**config.mk**
```make
export PLATFORM = ihp-sg13g2
export DESIGN_NAME = speed_step_scheduler
export DESIGN_NICKNAME = d
export VERILOG_FILES = /design/src/rtl/speed_step_scheduler.sv
export SDC_FILE = /design/constraint.sdc
export NUM_CORES = 1
export LEC_CHECK = 0
export BUFFER_PORTS_ARGS = -buffer_cell sg13g2_buf_2
export CAP_MARGIN = 0
export CORE_UTILIZATION = 45
export DETAILED_ROUTE_END_ITERATION = 8
export PLACE_DENSITY = 0.69
export REMOVE_ABC_BUFFERS = 1
export SLEW_MARGIN = 20
export SYNTH_ARGS = -nofsm -noshare
export SYNTH_HDL_FRONTEND = slang
export SYNTH_SLANG_ARGS = --single-unit
export TNS_END_PERCENT = 10
```
**constraint.sdc**
```tcl
create_clock -name clk -period 4.3 [get_ports clk]
set_input_delay 0 -clock clk [delete_from_list [all_inputs] [get_ports clk]]
set_output_delay 0 -clock clk [all_outputs]
set_load 0.05 [all_outputs]
```
**src/rtl/speed_step_scheduler.sv**
```systemverilog
`default_nettype none
// ============================================================================
// Module  : speed_step_scheduler
// Brief   : Paced step enable and wrapping position index driven by the
//           speed/pause status. Step period ramps toward the selected speed
//           in bounded increments. Optional macro STEP_DIR_EN adds a dir
//           input that lets pos count downward.
// Rev     : 1.0 - initial release
// ============================================================================
module speed_step_scheduler #(
   parameter int CNT_W       = 27,
   parameter int PERIOD_LOW  = 50000000,
   parameter int PERIOD_MID  = 25000000,
   parameter int PERIOD_HIGH = 12500000,
   parameter int RAMP_STEP   = 2000000,
   parameter int POS_W       = 4
) (
   input  logic             clk,
   input  logic             rst_n,
   input  logic [1:0]       status,
   input  logic             clr,
`ifdef STEP_DIR_EN
   input  logic             dir,
`endif
   output logic             step_pulse,
   output logic [POS_W-1:0] pos,
   output logic             wrap,
   output logic             paused,
   output logic             ramping
);

   localparam logic [CNT_W-1:0] c_PERIOD_LOW  = CNT_W'(PERIOD_LOW);
   localparam logic [CNT_W-1:0] c_PERIOD_MID  = CNT_W'(PERIOD_MID);
   localparam logic [CNT_W-1:0] c_PERIOD_HIGH = CNT_W'(PERIOD_HIGH);
   localparam logic [CNT_W-1:0] c_RAMP        = CNT_W'(RAMP_STEP);
   localparam logic [CNT_W-1:0] c_ONE         = CNT_W'(1);
   localparam logic [1:0]       c_ST_PAUSE    = 2'd3;

   logic [CNT_W-1:0] r_cnt;
   logic [CNT_W-1:0] r_cur_period;
   logic [CNT_W-1:0] r_held_target;
   logic [POS_W-1:0] r_pos;
   logic             r_step_pulse;
   logic             r_wrap;
   logic             r_paused;

   logic [CNT_W-1:0] w_target;
   logic [CNT_W-1:0] w_next_period;
   logic [POS_W-1:0] w_next_pos;
   logic             w_next_wrap;
   logic             w_run;
   logic             w_terminal;
   logic             w_step_down;

   // While paused the target is the one remembered from the last running speed
   always_comb begin
      w_target = r_held_target;
      unique case (status)
         2'd0:    w_target = c_PERIOD_LOW;
         2'd1:    w_target = c_PERIOD_MID;
         2'd2:    w_target = c_PERIOD_HIGH;
         default: w_target = r_held_target;
      endcase
   end

   assign w_run      = (status != c_ST_PAUSE);
   assign w_terminal = (r_cnt >= (r_cur_period - c_ONE));
   assign ramping    = (r_cur_period != w_target);

   always_comb begin
      w_next_period = w_target;
      if (r_cur_period > w_target) begin
         if ((r_cur_period - w_target) > c_RAMP)
            w_next_period = r_cur_period - c_RAMP;
      end else if ((w_target - r_cur_period) > c_RAMP) begin
         w_next_period = r_cur_period + c_RAMP;
      end
   end

`ifdef STEP_DIR_EN
   assign w_step_down = dir;
`else
   assign w_step_down = 1'b0;
`endif

   always_comb begin
      if (w_step_down) begin
         w_next_pos  = r_pos - POS_W'(1);
         w_next_wrap = (r_pos == '0);
      end else begin
         w_next_pos  = r_pos + POS_W'(1);
         w_next_wrap = &r_pos;
      end
   end

   always_ff @(posedge clk or negedge rst_n) begin
      if (!rst_n) begin
         r_cnt         <= '0;
         r_cur_period  <= c_PERIOD_MID;
         r_held_target <= c_PERIOD_MID;
         r_pos         <= '0;
         r_step_pulse  <= 1'b0;
         r_wrap        <= 1'b0;
         r_paused      <= 1'b0;
      end else begin
         r_paused <= !w_run;
         if (w_run)
            r_held_target <= w_target;

         // clr outranks pause and the terminal step; the period is left alone
         if (clr) begin
            r_cnt        <= '0;
            r_pos        <= '0;
            r_step_pulse <= 1'b0;
            r_wrap       <= 1'b0;
         end else if (!w_run) begin
            r_step_pulse <= 1'b0;
            r_wrap       <= 1'b0;
         end else if (w_terminal) begin
            r_cnt        <= '0;
            r_cur_period <= w_next_period;
            r_pos        <= w_next_pos;
            r_step_pulse <= 1'b1;
            r_wrap       <= w_next_wrap;
         end else begin
            r_cnt        <= r_cnt + c_ONE;
            r_step_pulse <= 1'b0;
            r_wrap       <= 1'b0;
         end
      end
   end

   assign step_pulse = r_step_pulse;
   assign pos        = r_pos;
   assign wrap       = r_wrap;
   assign paused     = r_paused;

endmodule
`default_nettype wire

```
-- Yosys cells after proc, flatten, opt, wreduce, memory -nomap -nowiden
Cells that the tools add are included.
- flip-flop bits (word level): 88
- output and inout bits: 8
- word-level logic and storage cells: 46
- $add $sub $neg: 7
- $lt $le $gt $ge: 4
- equal/unequal tests: 4
- multiplexer cells: 16
- bitwise operators: 1
- reduce and logical (&&, ||, !) cells: 7
- operators with widths (kind ; count):
    2-to-1 mux 27 bit ; 6
    one-hot mux 27 bit (3 select lines) ; 1
    > comparator 27 x 21 -> 1 bit, second input constant ; 2
    subtractor 27 bit ; 2
    adder 27 x 1 -> 27 bit, second input constant ; 1
    adder 27 x 21 -> 27 bit, second input constant ; 1
    greater-or-equal comparator 27 bit ; 1
    > comparator 27 bit ; 1
    != test 27 bit ; 1
    subtractor 27 x 1 -> 27 bit, second input constant ; 1
    subtractor 27 x 21 -> 27 bit, second input constant ; 1
    2-to-1 mux 4 bit ; 3
    2-to-1 mux 1 bit ; 6
    adder 4 x 1 -> 4 bit, second input constant ; 1
    AND reduction 4 bit ; 1
    nonzero test 2 bit ; 2
    AND reduction 3 bit ; 1
    equality test 2 x 1 -> 1 bit, second input constant ; 1
    equality test 2 bit, second input constant ; 1
    logical NOT 2 bit ; 1
    != test 2 bit, second input constant ; 1
    AND reduction 2 bit ; 1
    logical NOT 1 bit ; 1
    NOT 1 bit ; 1

-- Depth between registers and ports, before layout
- word-level depth: 6
- mapped depth: 25
- mapped depth without buffers: 16

-- Worst setup path before layout
OpenSTA, ideal clock, no wires.
- path type: reg2reg
- start: reg r_cur_period[15]
- end: reg r_cur_period[6]
- library setup time: 0.122 ns
- arrival: 2.401 ns
- required time: 4.178 ns
- path slack: 1.777 ns
- stages on the path, launching flop included: 19
- path buffers: 6
- period minus slack after synthesis: 2.523 ns
- cells stage by stage: dfrbpq_1 -> buf_4 -> and2_1 -> buf_2 -> nand4_1 -> o21ai_1 -> a21oi_1 -> buf_2 -> or2_1 -> buf_1 -> nor3_1 -> nand4_1 -> nand2_1 -> inv_1 -> mux2_1 -> buf_4 -> nand2b_2 -> buf_8 -> mux2_1
- word-level cells in the longest chain between the ends: 4
- RTL lines (what ; line ; text):
    from (decl) ; 40 ; logic [CNT_W-1:0] r_cur_period;
    from (signal assigned) ; 99 ; r_cur_period <= c_PERIOD_MID;
    from (signal assigned) ; 121 ; r_cur_period <= w_next_period;
    subtractor 27 bit (on tied branches) ; 75, 73 ;
    > comparator 27 x 21 -> 1 bit (on tied branches) ; 75, 73 ;
    2-to-1 mux 27 bit (on tied branches) ; 75, 73 ;
    2-to-1 mux 27 bit ; 72 ; if (r_cur_period > w_target) begin
Several ways; a longest one is shown, not always the timed one.
A chain may end at the register's enable or synchronous reset.

-- Worst setup path in the final report
- start: reg r_cur_period[1]
- end: reg r_cur_period[20]
Same word-level chain as after synthesis.

==> summary.md <==
| Metric | Value |
|---|---|
| Share of cells above drive strength 1 | `0.0503` |
| Relative slew margins | `0.757` |
| Crit end category | `flip-flop` |
| Tcrit/Tclk final | `0.859` |
| Setup_tns | `0 ns` |
| Flops & latches, synth | `88` |
| Worst path slowest cell | `nor4_2` |
| Clock Skew | `0.00793 ns` |
| Total grt overflow | `0` |
| Clk Tree Root Cell | `buf_8` |
| Core Box Area | `0.0468 mm2` |
| Clock power frac | `0.392` |
| CTS tree | `built` |
| Kind of critical path | `flip-flop to flip-flop` |
| Post-DR wirelength/cell | `29.8 um` |
| MaxCap Viol Count | `0` |
| DPL Wire Length | `41100 um` |
| GRT Metal3 Usage | `0.168` |
| Final Slew Violations | `0` |
| Yosys warnings | `1` |
| Area Growth Syn to Fin | `-3.82%` |
| Critical Path Start Type | `flip-flop` |
| Sequential fraction of design power | `0.505` |
| Setup violators final | `0` |
| Worst-path clk slew | `0.03 ns` |
| Register area share after synthesis | `0.202` |
| Internal power consumption | `1740 uW` |
| Remaining DRCs | `0` |
| Layout fillers | `2945` |
| Die footprint | `0.0639 mm2` |
| Slowest cell delay on critical path | `0.37 ns` |
| First-pass GRT wire length | `78800 um` |
| Fin nets | `1710` |
| 1st-iter DRT viols | `1259` |
| Post-cts resize count | `0` |
| Seq. cell area | `0.00431 mm2` |
| Req. time, crit path | `4.48 ns` |
| Post-DRT Antenna Nets | `0` |
| Initial antenna violation count | `0` |
| I/O Buffers | `12` |
| Path type of the worst min-delay path | `primary input to flip-flop` |
| Clock Latency Late Sink | `0.30 ns` |
| Die Ht | `253 um` |
| WP data arrival | `3.88 ns` |
| Multi-input gate area | `0.0137 mm2` |
| H-tree depth | `4` |
| FMAX | `271 MHz` |
| Hold Fails Final Rpt | `0` |
| Post-DR vias/cell | `7.37` |
| Gr busiest metal | `Metal2` |
| VDD IR max | `0.00325 V` |
| Largest net degree at the start of global routing | `17` |
| Ys flop type | `dfrbpq_1` |
| Max-fanout violation count | `1` |
| Worst-Margin Slew | `0.609 ns` |
| Metal2 Resource Use GR | `0.243` |
| Vias | `12612` |
| Ports | `13` |
| Tmin final | `3.69 ns` |
| Gr usage total | `0.103` |
| CTS Sinks | `88` |
| Well Taps | `0` |
| Switching fraction of total power | `0.208` |
| Logic pwr share | `0.103` |
| Die width | `253 um` |
| Most common cell after layout, fill and taps aside | `o21ai_1` |
| Hold Slack | `0.104 ns` |
| CP dominant cell by count | `o21ai_1` |
| Num CTS Buffers | `17` |
| Core Rows | `57` |
| Mapped cell area | `0.0213 mm2` |
| Vias in the first global route | `11868` |
| RSZ-0062 raised after global routing | `no` |
| Routed WL | `51000 um` |
| Crit path cell chain | `nor4_2 > nand3_1 > buf_1 > nor4_2 > o21ai_1 > a221oi_1 > nand2_1 > nor4_1 > nor4_1 > o21ai_1 > and2_1 > nand2b_1 > inv_4 > buf_1 > nand2_2 > or4_1 > o21ai_1 > or2_1` |
| Most frequent cells in the layout | `o21ai_1, buf_1, nor2_1` |
| GPL Wtd Cong | `0.626` |
| Cells after Synth | `1752` |
| # diodes | `0` |
| Status | `finished, violations left` |
| Max Root-Sink Buffers | `2` |
| Unique masters post-synth | `41` |
| Leak pwr | `1.72 uW` |
| Net Switching | `457 uW` |
| Avg Inst Size Synth | `12.2 um2` |
| GR Util Metal4 | `0.00783` |
| Pwr dens | `107 mW/mm2` |
| Failing checks | `max-fanout violations` |
| CP Max Fanout | `8` |
| Initial Utilization | `0.455` |
| DRT Pass-1 Iters | `5` |
per-layer routing:
layer,wire (um),part of all wire,vias up
Metal5,260,0.0051,-
Metal4,4460,0.087,23
Metal3,23500,0.46,750
Metal2,22800,0.45,5877
Metal1,-,-,5962
area by class of cell:
class,count,area share
timing repair buffer,174,0.0638
clock inverter,8,0.00212
multi-input combinational,1352,0.667
sequential,88,0.210
clock buffer,17,0.0365
inverter,72,0.0207
through the flow:
stage	setup WS [ns]	cell area, um2	util	cells	total power [uW]
2_1_floorplan	1.18	18400	-	1512	1250
3_5_place_dp	0.667	19700	0.420	1684	1340
6_report	0.606	20500	0.438	1711	2200
3_3_place_gp	0.727	19700	0.420	1684	1340
4_1_cts	0.632	20500	0.438	1711	2210
5_1_grt	0.364	20500	0.438	1711	2260
final timing paths:
path                             startpoint                to  slack, ns  depth (start not counted)
setup / recovery            r_cur_period[1]  r_cur_period[20]       0.61                         18
hold / removal                    status[1]  r_held_target[9]       0.10                          3
setup reg to reg            r_cur_period[1]  r_cur_period[20]       0.61                         18
hold reg to reg            r_held_target[1]  r_held_target[1]       0.29                          1
max in group asynchronous             rst_n  r_cur_period[12]       2.96                          6
min in group asynchronous             rst_n              wrap       0.27                          2
power groups by stage:
| stage | Sequential (uW) | Clock, uW | Combinational [uW] |
|---|---|---|---|
| after global routing | 1110 | 903 | 246 |
| after global placement | 1120 | 0 | 217 |
| after detailed placement | 1120 | 0 | 219 |
| after CTS | 1110 | 875 | 222 |
| final | 1110 | 862 | 227 |
| after floorplan | 1120 | 0 | 129 |
cell families after synthesis:
logic type / share of synthesized area
multiplexers: 0.0136
XOR/XNOR: 0.0748
AO/OA/AOI/OAI: 0.218
flip-flops: 0.202
AND/OR/NAND/NOR: 0.334
buffers and inverters: 0.157
sequential cells by signal, summed over array words and instances (netlist names):
register	count
r_cur_period	27
wrap	1
step_pulse	1
r_cnt	27
pos	4
paused	1
r_held_target	27
repair_timing:
action                    4_1_cts  5_1_grt
hold buffers                    2        0
setup buffers                   0        0
hold endpoints to repair        7        0
cell usage after synthesis, drive strengths merged (59+ instances only):
cell    instances  area share
and2           77       0.033
nor2          161       0.056
xnor2          82       0.056
nand3          61       0.026
dfrbpq         88        0.20
nor2b          62       0.027
inv            72       0.020
nand2b         74       0.032
a21oi         111       0.048
a221oi         59       0.040
buf           240        0.14
o21ai         180       0.077
a22oi          60       0.031
nand2         137       0.048
critical path, delay by kind of cell, from the launching register on:
kind                   cells  cell delay, ns
flip-flops                 1            0.22
AND/OR/NAND/NOR           11            2.23
AO/OA/AOI/OAI              4            0.64
buffers and inverters      3            0.49
Power figures use the tool's default switching activity.
